<file path="src/rtl/alu_pkg.sv">
// Shared opcode and flag-index constants for the ALU result stage and its flag generator.
package alu_pkg;

    localparam logic [2:0] OP_ADD = 3'd0;
    localparam logic [2:0] OP_SUB = 3'd1;
    localparam logic [2:0] OP_AND = 3'd2;
    localparam logic [2:0] OP_OR  = 3'd3;
    localparam logic [2:0] OP_XOR = 3'd4;
    localparam logic [2:0] OP_CMP = 3'd5;

    localparam int unsigned FLG_Z  = 0;
    localparam int unsigned FLG_C  = 1;
    localparam int unsigned FLG_N  = 2;
    localparam int unsigned FLG_EQ = 3;
    localparam int unsigned FLG_LT = 4;
    localparam int unsigned FLG_GT = 5;

endpackage

</file>
<file path="src/rtl/alu_flag_gen.sv">
// Combinational status-flag derivation for one {result, cout, op} tuple.
module alu_flag_gen
    import alu_pkg::*;
#(
    parameter int unsigned WIDTH = 4
) (
    input  logic [WIDTH-1:0] result,
    input  logic             cout,
    input  logic [2:0]       op,
    output logic [5:0]       flags
);

    always_comb begin
        flags = '0;
        if (op == OP_CMP) begin
            // Comparator packs gt/lt/eq into the low three result bits.
            flags[FLG_GT] = result[2];
            flags[FLG_LT] = result[1];
            flags[FLG_EQ] = result[0];
        end else begin
            flags[FLG_Z] = (result == '0);
            flags[FLG_C] = cout;
            flags[FLG_N] = result[WIDTH-1];
        end
    end

endmodule

</file>
<file path="src/rtl/alu_result_stage.sv">
// Registered FIFO output stage for ALU results with per-entry status flags.
// Optional push statistics counters enabled by ALU_RESULT_STAGE_STATS_EN.
module alu_result_stage
    import alu_pkg::*;
#(
    parameter int unsigned WIDTH = 4,
    parameter int unsigned DEPTH = 2
) (
    input  logic                     clk,
    input  logic                     rst_n,
    input  logic                     in_valid,
    output logic                     in_ready,
    input  logic [WIDTH-1:0]         in_result,
    input  logic                     in_cout,
    input  logic [2:0]               in_op,
    output logic                     out_valid,
    input  logic                     out_ready,
    output logic [WIDTH-1:0]         out_result,
    output logic [2:0]               out_op,
    output logic [5:0]               out_flags,
    output logic [$clog2(DEPTH):0]   count
`ifdef ALU_RESULT_STAGE_STATS_EN
    ,
    output logic [7:0]               cmp_cnt,
    output logic [7:0]               carry_cnt
`endif
);

    localparam int unsigned PW = $clog2(DEPTH);
    localparam int unsigned CW = PW + 1;

    logic [WIDTH-1:0] res_mem_q [DEPTH];
    logic [WIDTH-1:0] res_mem_d [DEPTH];
    logic [2:0]       op_mem_q  [DEPTH];
    logic [2:0]       op_mem_d  [DEPTH];
    logic [5:0]       flg_mem_q [DEPTH];
    logic [5:0]       flg_mem_d [DEPTH];

    logic [PW-1:0] wr_ptr_q, wr_ptr_d;
    logic [PW-1:0] rd_ptr_q, rd_ptr_d;
    logic [CW-1:0] count_q, count_d;

    logic       full, empty, push, pop;
    logic [5:0] push_flags;

    assign full  = (count_q == CW'(DEPTH));
    assign empty = (count_q == '0);
    assign push  = in_valid && !full;
    assign pop   = !empty && out_ready;

    alu_flag_gen #(.WIDTH(WIDTH)) u_flag_gen (
        .result (in_result),
        .cout   (in_cout),
        .op     (in_op),
        .flags  (push_flags)
    );

    always_comb begin
        res_mem_d = res_mem_q;
        op_mem_d  = op_mem_q;
        flg_mem_d = flg_mem_q;
        wr_ptr_d  = wr_ptr_q;
        rd_ptr_d  = rd_ptr_q;
        count_d   = count_q;
        if (push) begin
            res_mem_d[wr_ptr_q] = in_result;
            op_mem_d[wr_ptr_q]  = in_op;
            flg_mem_d[wr_ptr_q] = push_flags;
            wr_ptr_d            = wr_ptr_q + PW'(1);
        end
        if (pop) begin
            rd_ptr_d = rd_ptr_q + PW'(1);
        end
        case ({push, pop})
            2'b10:   count_d = count_q + CW'(1);
            2'b01:   count_d = count_q - CW'(1);
            default: count_d = count_q;
        endcase
    end

    always_ff @(posedge clk or negedge rst_n) begin
        if (!rst_n) begin
            res_mem_q <= '{default: '0};
            op_mem_q  <= '{default: '0};
            flg_mem_q <= '{default: '0};
            wr_ptr_q  <= '0;
            rd_ptr_q  <= '0;
            count_q   <= '0;
        end else begin
            res_mem_q <= res_mem_d;
            op_mem_q  <= op_mem_d;
            flg_mem_q <= flg_mem_d;
            wr_ptr_q  <= wr_ptr_d;
            rd_ptr_q  <= rd_ptr_d;
            count_q   <= count_d;
        end
    end

    // Head is shown straight from storage; zeroed while empty.
    always_comb begin
        in_ready   = !full;
        out_valid  = !empty;
        count      = count_q;
        out_result = '0;
        out_op     = '0;
        out_flags  = '0;
        if (!empty) begin
            out_result = res_mem_q[rd_ptr_q];
            out_op     = op_mem_q[rd_ptr_q];
            out_flags  = flg_mem_q[rd_ptr_q];
        end
    end

`ifdef ALU_RESULT_STAGE_STATS_EN
    logic [7:0] cmp_cnt_q, cmp_cnt_d;
    logic [7:0] carry_cnt_q, carry_cnt_d;

    always_comb begin
        cmp_cnt_d   = cmp_cnt_q;
        carry_cnt_d = carry_cnt_q;
        if (push && (in_op == OP_CMP) && (cmp_cnt_q != '1)) begin
            cmp_cnt_d = cmp_cnt_q + 8'd1;
        end
        if (push && push_flags[FLG_C] && (carry_cnt_q != '1)) begin
            carry_cnt_d = carry_cnt_q + 8'd1;
        end
    end

    always_ff @(posedge clk or negedge rst_n) begin
        if (!rst_n) begin
            cmp_cnt_q   <= '0;
            carry_cnt_q <= '0;
        end else begin
            cmp_cnt_q   <= cmp_cnt_d;
            carry_cnt_q <= carry_cnt_d;
        end
    end

    assign cmp_cnt   = cmp_cnt_q;
    assign carry_cnt = carry_cnt_q;
`endif

endmodule

</file>
<file path="config.mk">
export PLATFORM = ihp-sg13g2
export DESIGN_NAME = alu_result_stage
export DESIGN_NICKNAME = d
export VERILOG_FILES = /design/src/rtl/alu_pkg.sv /design/src/rtl/alu_flag_gen.sv /design/src/rtl/alu_result_stage.sv
export SDC_FILE = /design/constraint.sdc
export NUM_CORES = 1
export LEC_CHECK = 0
export BUFFER_PORTS_ARGS = -buffer_cell sg13g2_buf_2
export CAP_MARGIN = 0
export CORE_MARGIN = 22
export CORE_UTILIZATION = 52
export CTS_CLUSTER_SIZE = 4
export DETAILED_ROUTE_END_ITERATION = 10
export GPL_TIMING_DRIVEN = 0
export PLACE_DENSITY = 0.77
export RECOVER_POWER = 25
export SYNTH_ARGS = -nofsm -noshare
export SYNTH_HDL_FRONTEND = slang
export SYNTH_SLANG_ARGS = --single-unit
</file>
<file path="constraint.sdc">
create_clock -name clk -period 1.14 [get_ports clk]
set_input_delay 0 -clock clk [delete_from_list [all_inputs] [get_ports clk]]
set_output_delay 0 -clock clk [all_outputs]
set_load 0.1 [all_outputs]
</file>
After elaboration in Yosys (flattened, before gate mapping) --
Index checks and enable logic that the tools add are counted.
Cells by class: muxes and demuxes 24, order comparisons 3, reduce and logical (&&, ||, !) cells 8, bitwise gates (word level) 2, $add $sub $neg 4, equal/unequal tests 4
Operator list (number):
- $mux 6 | 5
- $mux 3 | 7
- $mux 4 | 5
- $bwmux 12 | 1
- $bwmux 8 | 1
- $bwmux 6 | 1
- $demux 6 s1 | 1
- $demux 4 s1 | 1
- $eq 2x2->1 const B | 2
- $ge 2x2->1 const B | 2
- $logic_not 4->1 | 1
- $not 1->2 | 2
- $pmux 2 s2 | 1
- $demux 3 s1 | 1
- $eq 3x3->1 const B | 1
- $logic_and 1x1->1 | 3
- $add 1x1->1 const B | 2
- $add 2x1->2 const B | 1
- $eq 2x1->1 const B | 1
- $logic_not 1->1 | 2
- $logic_not 2->1 | 1
- $lt 2x1->1 const B | 1
- $reduce_bool 2->1 | 1
- $sub 2x1->2 const B | 1
Word-level totals: register bits after elaboration 30, logic and storage cells 54, input port bits 12

Depth between registers and ports, before layout --
Gate-level depths: netlist of run 1.
word-level depth 6, gate-level depth with buffers 6, mapped depth without buffers 4

By module --
Synthesis of run 1 repeated with hierarchy kept, for this count alone.
Second synthesis, totals: cells, all modules 134, area, all modules 2674.4 µm²
Modules (own cells, without submodules):
- alu_result_stage | instances 1, cells an instance 123, area each 2585.5 µm²
- alu_flag_gen | instances 1, cells an instance 11, area each 88.9 µm²

Worst setup path before layout of run 1 --
Ideal clock, no wire load.
kind flip-flop to output port, start point register count_q[0] (netlist: count[0]), end point output port out_flags[1], arrival 1502 ps, data required time 1140 ps, path slack -362 ps, cell stages (with the launch flop) 4, buffers on the path 1, cells stage by stage dfrbpq_1 -> nor2_1 -> buf_1 -> a21oi_1
Between the ends: word-level cells in the longest chain between the ends 2
RTL lines:
- from (decl) | line alu_result_stage.sv:41 | logic [CW-1:0] count_q, count_d;
- from (signal assigned) | line alu_result_stage.sv:95 | count_q <= count_d;
- $logic_not 2->1 | line alu_result_stage.sv:47 | assign empty = (count_q == '0);
- $mux 6 | line alu_result_stage.sv:107 | if (!empty) begin
- to (decl) | line alu_result_stage.sv:20 | output logic [5:0] out_flags,
No other way between the ends.

Worst setup path after layout of run 1 --
start point register count_q[1] (netlist: count[1]), end point register flg_mem_q[11] (netlist bit)
Between the ends: word-level cells in the longest chain between the ends 3
RTL lines:
- $eq 2x2->1 | line alu_result_stage.sv:46 | assign full = (count_q == CW'(DEPTH));
- $logic_not 1->1 | line alu_result_stage.sv:48 | assign push = in_valid && !full;
- $logic_and 1x1->1 | line alu_result_stage.sv:48
- to (signal assigned) | line alu_result_stage.sv:92 | flg_mem_q <= flg_mem_d;
- to (decl) | line alu_result_stage.sv:36 | logic [5:0] flg_mem_q [DEPTH];
No other way between the ends. A chain may end at the register's enable or synchronous reset.

==> flow_metrics.tcl, run 1 <==
set metrics [dict create \
    status "complete, no violations" \
    rows 18 \
    netlist_top_cells_area "dfrbpq_1 (54%), mux2_1 (15%), a21oi_1 (5.4%)" \
    multi_input_area_mm2 0.001116 \
    nFillCells 201 \
    hold_class "in -> reg" \
    dp_hpwl_um 4026 \
    nets 205 \
    synth_common_cells "dfrbpq_1 (30), mux2_1 (22), a21oi_1 (16)" \
    drc 0 \
    vias 1157 \
    cts.path.max_buffers 2 \
    dieWidth_um 116.2 \
    setup_viol 0 \
    start_kind "register" \
    pre_cts_ws_ns -0.1051 \
    combPwrFrac_pct 47.1 \
    worstMarginPinSlew_ns 0.3313 \
    hold_viol_final 0 \
    ys_types 20 \
    cp.arrival_ns 1.21 \
    io_pins 29 \
    fmaxAchievable_mhz 901.8 \
    seq_power_share_pct 41.0 \
    relSlewSlack_pct 86.79 \
    antenna_left 0 \
    clk_latency_ns 0.22 \
    synthCells 135 \
    grt_pass1_wl_um 8733 \
    power_switching_mw 1.808 \
    drive_above_1_share_pct 35.35 \
    drv_fanout 0 \
    endpoint_kind "register" \
    numCtsBuffers 9 \
    vias_per_cell 5.843 \
    synth.most_common_cell "dfrbpq_1" \
    drt-wirelength-per-cell_um 28.18 \
    seqCellArea_mm2 0.001473 \
    crit_fanout 8 \
    synth_nets 147 \
    drt-total-wl_um 5579 \
    die_h_um 116.2 \
    setup_ws_ns 0.03113 \
    synth.top_cell.area_share_pct 54.25 \
    drv_slew 0 \
    htreeDepth 3 \
    initial_core_util_pct 55.30 \
    syn_area_per_cell_um2 20.07 \
    synth_seq_cells 30 \
    switching_share_pct 34.76 \
    clk_pin_slew_ns 0.04 \
    min_period_ns 1.109 \
    ys_seq_area_share_pct 54.25 \
    finalCritPeriodShare_pct 97.27 \
    grt_pass1_vias 1263 \
    tapcell.inserted 0 \
    clockRootBuffer "buf_4" \
    total_power_mw 5.201 \
    syn_area_mm2 0.002709 \
    power.density_mw_per_mm2 1425 \
    synth_top_flop_cell "dfrbpq_1" \
    drtPass1Iterations 4 \
    drt_iter0_drc 38 \
    gr-total-overflow 0 \
    cts.sinks 30 \
    diodes 0 \
    grt.total_usage_pct 6.007 \
    criticalPathCategory "reg -> reg" \
    peakVddDrop_mv 7.608 \
    io_buffers 28 \
    leakagePower_nw 113.1 \
    internal-power_mw 3.393 \
    core_area_mm2 0.004899 \
    ys_warn_count 1 \
    antenna_found_initial 0 \
    yosys.area.top_type "dfrbpq_1" \
    dieArea_mm2 0.01350 \
    setup_tns_ns 0 \
    cts_tree "done" \
    grt_start_max_net_pins 9 \
    drv_cap 0 \
    p_clk_share_pct 11.9 \
    synthToLayoutAreaGrowth_pct 34.70 \
    gp_congestion 0.5093 \
    worstPathRequired_ns 1.24 \
    finClkSkew_ns 0.01027 \
]
==> area by class of cell <==
| class | count | share of cell area (%) |
|---|---|---|
| Timing Repair Buffer | 47 | 18.35 |
| Sequential cell | 30 | 40.38 |
| Clock buffer | 14 | 4.575 |
| Inverter | 6 | 1.044 |
| Clock inverter | 2 | 0.2984 |
| Multi-Input combinational cell | 91 | 30.58 |
| Buffer | 8 | 4.774 |
==> sequential cells by signal, indices dropped and copies added, names as in the netlist <==
name	count
op_mem_q	6
count	2
res_mem_q	8
wr_ptr_q	1
flg_mem_q	12
rd_ptr_q	1
==> layout by cell type (no fill, tap or decap), drive strengths merged <==
cell type	instances
buf	64
dfrbpq	30
mux2	26
a21oi	16
nand2	14
nand2b	13
inv	8
and2	5
o21ai	5
dlygate4sd3	5
nor2	5
nand3b	2
nor2b	2
nand3	1
xnor2	1
nor4	1
==> critical path, stage by stage (launching register included) <==
cell,delay [ns]
dfrbpq_2,0.22
nor2b_2,0.17
inv_4,0.04
nand3b_1,0.05
buf_4,0.12
buf_16,0.08
buf_4,0.12
mux2_1,0.18
==> routing by layer <==
| layer | share of wire, % | wire [um] | vias to the layer above | global-route usage [%] |
|---|---|---|---|---|
| Metal4 | 2.3 | 126 | 0 | 0 |
| Metal1 | - | - | 601 | - |
| Metal2 | 55 | 3045 | 532 | 15.71 |
| Metal3 | 43 | 2407 | 24 | 9.160 |
| Metal5 | 0 | 0 | - | 0 |
==> through the flow <==
stage                     std cells  hold slack [ns]  util [%]  area [um2]
after global routing            198         0.004230     74.48        3649
after detailed placement        174           0.1981     63.19        3095
after CTS                       195         0.005173     72.67        3560
after global placement          163           0.1807     61.56        3016
final                           198         0.009264     74.48        3649
after floorplan                 135          0.08154         -        2762
==> power groups by stage <==
stage | combinational [mW] | sequential (mW) | clock, mW
4_1_cts | 2.34 | 2.13 | 0.626
5_1_grt | 2.56 | 2.16 | 0.670
3_3_place_gp | 1.96 | 2.12 | 0
6_report | 2.45 | 2.13 | 0.620
3_5_place_dp | 2.03 | 2.15 | 0
2_1_floorplan | 1.57 | 2.16 | 0
==> final timing paths <==
kind	start	to	depth (start not counted)	slack, ns
worst min-delay path	in_result[2]	res_mem_q[2]$_DFFE_PN0P_	2	0.009
max in group asynchronous	rst_n	op_mem_q[3]$_DFFE_PN0P_	3	0.72
worst max register to register	count[1]$_DFFE_PN0P_	flg_mem_q[11]$_DFFE_PN0P_	7	0.03
worst min register to register	res_mem_q[3]$_DFFE_PN0P_	res_mem_q[3]$_DFFE_PN0P_	1	0.32
worst max-delay path	count[1]$_DFFE_PN0P_	flg_mem_q[11]$_DFFE_PN0P_	7	0.03
min in group asynchronous	rst_n	op_mem_q[4]$_DFFE_PN0P_	2	0.11
==> cells by family after synthesis <==
| family | count (synthesis) | synth area share, % |
|---|---|---|
| multiplexers | 26 | 17.68 |
| buffers and inverters | 14 | 6.899 |
| flip-flops | 30 | 54.25 |
| AO/OA/AOI/OAI | 21 | 7.033 |
| AND/OR/NAND/NOR | 43 | 13.60 |
| XOR/XNOR | 1 | 0.5358 |
==> what timing repair did <==
item,4_1_cts,5_1_grt
resized for setup,36,10
endpoints found under the setup margin,29,29
hold endpoints to repair,6,0
hold buffers,5,0
setup buffers,0,3
(Power assumes the default switching activity.)
==> inputs of run 2 (changes only) <==
- clock period: 1.14 -> 1.2 ns (I/O delays scaled with it)
==> run 2 against run 1 <==
Core utilization is 1.8 points lower; worst hold slack hardly changed; critical path depth stayed put; clock power is 4.7% lower; die area stayed put; global-route usage is 0.060 points lower; first-iteration DRC count is 110% higher; total power is 7.1% lower.
==> flow_metrics.tcl, run 2 (synthesis results as in run 1) <==
set metrics [dict create \
    status "complete, no violations" \
    min_period_ns 1.174 \
    crit_fanout 8 \
    core_area_mm2 0.004899 \
    drt_iter0_drc 79 \
    drive_above_1_share_pct 34.18 \
    worstPathRequired_ns 1.30 \
    grt_start_max_net_pins 9 \
    routedLengthmetal2_um 2989 \
    hold_viol_final 0 \
    die_h_um 116.2 \
    nets 203 \
    grt_pass1_vias 1253 \
    wl_metal3_um 2433 \
    antenna_left 0 \
    io_buffers 28 \
    numCtsBuffers 9 \
    dp.cells 174 \
    endpoint_kind "register" \
    largest_reg_flops 12 \
    drtPass1Iterations 4 \
    grt_pass1_wl_um 8632 \
    setup_viol 0 \
    grt.total_usage_pct 5.947 \
    fin_area_mm2 0.003562 \
    drt-total-wl_um 5563 \
    initial_core_util_pct 55.30 \
    drt-wirelength-per-cell_um 28.38 \
    largestRegisters "flg_mem_q: 12 flops, res_mem_q: 8 flops, op_mem_q: 6 flops" \
    rows 18 \
    setup_ws_ns 0.02627 \
    clk_latency_ns 0.22 \
    drv_slew 0 \
    synthToLayoutAreaGrowth_pct 31.48 \
    placed_area_mm2 0.003095 \
    gp_congestion 0.5093 \
    setup_tns_ns 0 \
    antenna_found_initial 0 \
    crit_chain "nor2b_2 -> inv_4 -> nand3b_1 -> buf_4 -> buf_16 -> buf_2 -> mux2_1" \
    total_power_mw 4.830 \
    fmaxAchievable_mhz 852.0 \
    relSlewSlack_pct 86.97 \
    cp.arrival_ns 1.27 \
    tapcell.inserted 0 \
    nFillCells 207 \
    drv_fanout 0 \
    final_cell_mix "dfrbpq_1 (28), mux2_1 (22), buf_2 (19)" \
    vias_per_cell 5.857 \
    clk_pin_slew_ns 0.04 \
    drv_cap 0 \
    worst_hold_slack_ns 0.009522 \
    peakVddDrop_mv 7.230 \
    htreeDepth 3 \
    layout_commonest_cell "dfrbpq_1" \
    cts_tree "done" \
    dieArea_mm2 0.01350 \
    drc 0 \
    dieWidth_um 116.2 \
    final_cells 196 \
    cts.path.max_buffers 2 \
    finalCritPeriodShare_pct 97.81 \
    cts.sinks 30 \
    worstMarginPinSlew_ns 0.3267 \
    top_register "flg_mem_q" \
    diodes 0 \
    dp_hpwl_um 4026 \
    critPathSlowestCell "dfrbpq_2" \
    pre_cts_ws_ns -0.04508 \
    final_core_util_pct 72.70 \
    clockRootBuffer "buf_4" \
    io_pins 29 \
    start_kind "register" \
    hold_class "in -> reg" \
    vias 1148 \
    criticalPathCategory "reg -> reg" \
    finClkSkew_ns 0.01033 \
    slowest_delay_ns 0.23 \
    gr-total-overflow 0 \
    leakagePower_nw 116.4 \
    wl_metal4_um 139 \
    power.density_mw_per_mm2 1356 \
]
==> run 2: cell types whose count changed in the layout (fill, tap and decap cells not counted), sizes merged <==
cell  previous run  this run
buf             64        62
==> run 2: worst max-delay path, delay by kind of cell (launching register included) <==
kind | cells | cell delay [ns]
buf+inv | 4 | 0.39
flops | 1 | 0.23
simple gates | 2 | 0.22
mux | 1 | 0.20
==> run 2: layout make-up <==
type                       count  area, um2  area share [%]
multi-input combinational     91       1110           31.18
timing repair buffer          45      611.5           17.17
clock buffer                  14      166.9           4.687
sequential                    30       1473           41.37
buffer                         8      150.6           4.228
clock inverter                 2      10.89          0.3057
inverter                       6      38.10           1.070
==> run 2: path summary, 6_finish.rpt <==
check	startpoint	end	slack (ns)	depth (start not counted)
worst max-delay path	count[1]$_DFFE_PN0P_	flg_mem_q[11]$_DFFE_PN0P_	0.03	7
worst min-delay path	in_result[3]	res_mem_q[7]$_DFFE_PN0P_	0.01	2
worst max register to register	count[1]$_DFFE_PN0P_	flg_mem_q[11]$_DFFE_PN0P_	0.03	7
worst min register to register	wr_ptr_q$_DFFE_PN0P_	wr_ptr_q$_DFFE_PN0P_	0.32	2
max in group asynchronous	rst_n	op_mem_q[3]$_DFFE_PN0P_	0.78	3
min in group asynchronous	rst_n	op_mem_q[4]$_DFFE_PN0P_	0.11	2
==> run 2: metal layers <==
metal   up-vias  GRT usage (%)  part of all wire, %
Metal1      594              -                    -
Metal2      532          15.43                   54
Metal3       22          9.160                   44
Metal4        0              0                  2.5
Metal5        -              0                    0
==> run 2: power breakdown <==
group | switching, mW | total, mW | internal, mW
registers | 0.145 | 2.03 | 1.88
clock network | 0.265 | 0.591 | 0.326
logic | 1.29 | 2.21 | 0.921
total | 1.70 | 4.83 | 3.13
==> run 2: what timing repair did <==
item / CTS / global route
gates resized for setup: 25 / 10
hold buffers: 5 / 0
setup endpoints to repair: 27 / 20
pin swaps: 0 / 0
setup buffers: 0 / 1
endpoints found under the hold margin: 6 / 0
==> inputs of run 3 (changes only) <==
- BUFFER_PORTS_ARGS: -buffer_cell sg13g2_buf_2 -> -buffer_cell sg13g2_buf_1
==> run 3 against run 2 <==
Sequential share of layout area rose by 0.79 points; maximum frequency up 3.4%; combinational power barely moved; register-to-register slack gained 0.04 ns; largest power group unchanged; total power shrank 0.95%.
==> flow_metrics.tcl, run 3 (synthesis results as in run 1) <==
set metrics [dict create \
    setup_viol 0 \
    layout_commonest_cell "dfrbpq_1" \
    antenna_left 0 \
    grt_pass1_wl_um 8409 \
    switching_share_pct 35.20 \
    crit_chain "nor2b_2 -> inv_4 -> nand3b_1 -> buf_4 -> buf_16 -> buf_2 -> mux2_1" \
    drive_above_1_share_pct 27.32 \
    total_power_mw 4.784 \
    power.density_mw_per_mm2 1369 \
    drt-total-wl_um 5346 \
    combPwrFrac_pct 45.9 \
    initial_core_util_pct 55.30 \
    seq_power_share_pct 42.3 \
    cts.path.max_buffers 2 \
    min_period_ns 1.135 \
    status "complete, no violations" \
    vias 1151 \
    criticalPathCategory "reg -> reg" \
    drc 0 \
    gr-total-overflow 0 \
    critPathSlowestCell "dfrbpq_2" \
    hold_viol_final 0 \
    vias_per_cell 5.933 \
    worst_hold_slack_ns 0.01213 \
    dp.cells 174 \
    htreeDepth 3 \
    p_clk_share_pct 11.8 \
    rows 18 \
    start_kind "register" \
    internal-power_mw 3.100 \
    top_register "flg_mem_q" \
    hold_class "in -> reg" \
    worstMarginPinSlew_ns 0.4215 \
    tapcell.inserted 0 \
    numCtsBuffers 9 \
    diodes 0 \
    setup_tns_ns 0 \
    grt.total_usage_pct 5.820 \
    drv_cap 0 \
    antenna_found_initial 0 \
    final_cell_mix "dfrbpq_1 (28), buf_1 (27), mux2_1 (22)" \
    final_core_util_pct 71.33 \
    dieArea_mm2 0.01350 \
    final_cells 194 \
    cts_tree "done" \
    largestRegisters "flg_mem_q: 12 flops, res_mem_q: 8 flops, op_mem_q: 6 flops" \
    finalCritPeriodShare_pct 94.62 \
    dieWidth_um 116.2 \
    critical-path-top-delay-family "buffers and inverters" \
    drt_iter0_drc 59 \
    grt_pass1_vias 1223 \
    worstPathRequired_ns 1.30 \
    gp_congestion 0.5072 \
    synthToLayoutAreaGrowth_pct 29.00 \
    clockRootBuffer "buf_4" \
    cp.arrival_ns 1.23 \
    drv_slew 0 \
    largest_reg_flops 12 \
    fmaxAchievable_mhz 880.8 \
    crit_fanout 8 \
    drt-wirelength-per-cell_um 27.56 \
    drv_fanout 0 \
    grt_start_max_net_pins 9 \
    slowest_delay_ns 0.23 \
    clk_pin_slew_ns 0.04 \
    die_h_um 116.2 \
    leakagePower_nw 117.1 \
    cts.sinks 30 \
    dp_hpwl_um 3962 \
    clk_latency_ns 0.22 \
    power_switching_mw 1.684 \
    core_area_mm2 0.004899 \
    critPathBufInv 4 \
    drtPass1Iterations 4 \
    io_buffers 28 \
    endpoint_kind "register" \
    relSlewSlack_pct 83.19 \
    io_pins 29 \
    nets 202 \
    peakVddDrop_mv 7.300 \
    finClkSkew_ns 0.004621 \
]
-- run 3: cell count changes in the layout (fill, tap and decap cells not counted) --
cell	delta
buf_4	-1
a21oi_1	+1
a21oi_2	-1
buf_2	-12
buf_1	+13
dlygate4sd3_1	-2
-- run 3: worst paths after layout --
kind	start	end	slack (ns)	depth (start not counted)
max	count[1]$_DFFE_PN0P_	flg_mem_q[11]$_DFFE_PN0P_	0.06	7
min	in_op[2]	op_mem_q[5]$_DFFE_PN0P_	0.01	2
max reg2reg	count[1]$_DFFE_PN0P_	flg_mem_q[11]$_DFFE_PN0P_	0.06	7
min reg2reg	op_mem_q[4]$_DFFE_PN0P_	op_mem_q[4]$_DFFE_PN0P_	0.32	1
max in group asynchronous	rst_n	op_mem_q[1]$_DFFE_PN0P_	0.78	3
min in group asynchronous	rst_n	op_mem_q[4]$_DFFE_PN0P_	0.11	2
-- run 3: worst register-to-register path: stages, from the launching register on --
cell,delay [ns]
dfrbpq_2,0.23
nor2b_2,0.16
inv_4,0.04
nand3b_1,0.04
buf_4,0.13
buf_16,0.08
buf_2,0.15
mux2_1,0.19
-- run 3: area by class of cell --
type / count / area [um2]
flip-flops and latches: 30 / 1473
fillers: 220 / 1404
multi-input cells: 91 / 1105
repair buffers: 44 / 555.2
clock buffers: 13 / 159.7
plain buffers: 8 / 152.4
inverters: 6 / 38.10
clock inverters: 2 / 10.89
-- run 3: metal layers --
layer | track usage (%) | wire (um)
Metal2 | 14.84 | 2915
Metal3 | 9.160 | 2383
Metal4 | 0 | 47
Metal5 | 0 | 0
-- run 3: timing repair --
action | CTS | global route
endpoints found under the setup margin | 29 | 13
hold buffers | 3 | 0
resized for setup | 41 | 7
pin swaps | 0 | 0
hold endpoints to repair | 4 | 0
setup buffers | 0 | 2
-- run 3: power by group through the flow --
stage | Sequential [mW] | Clock (mW) | Combinational (mW)
finish | 2.02 | 0.567 | 2.19
global route | 2.05 | 0.620 | 2.29
CTS | 2.02 | 0.575 | 2.15
detailed placement | 2.04 | 0 | 1.87
global placement | 2.01 | 0 | 1.81
floorplan | 2.05 | 0 | 1.49
-- run 3: stage by stage --
stage / setup slack [ns] / area [um2]
after floorplan: -0.007537 / 2762
after global placement: 0.05439 / 2965
after detailed placement: -0.1254 / 3045
after CTS: 0.005383 / 3442
after global routing: -0.0006928 / 3495
final: 0.06462 / 3495
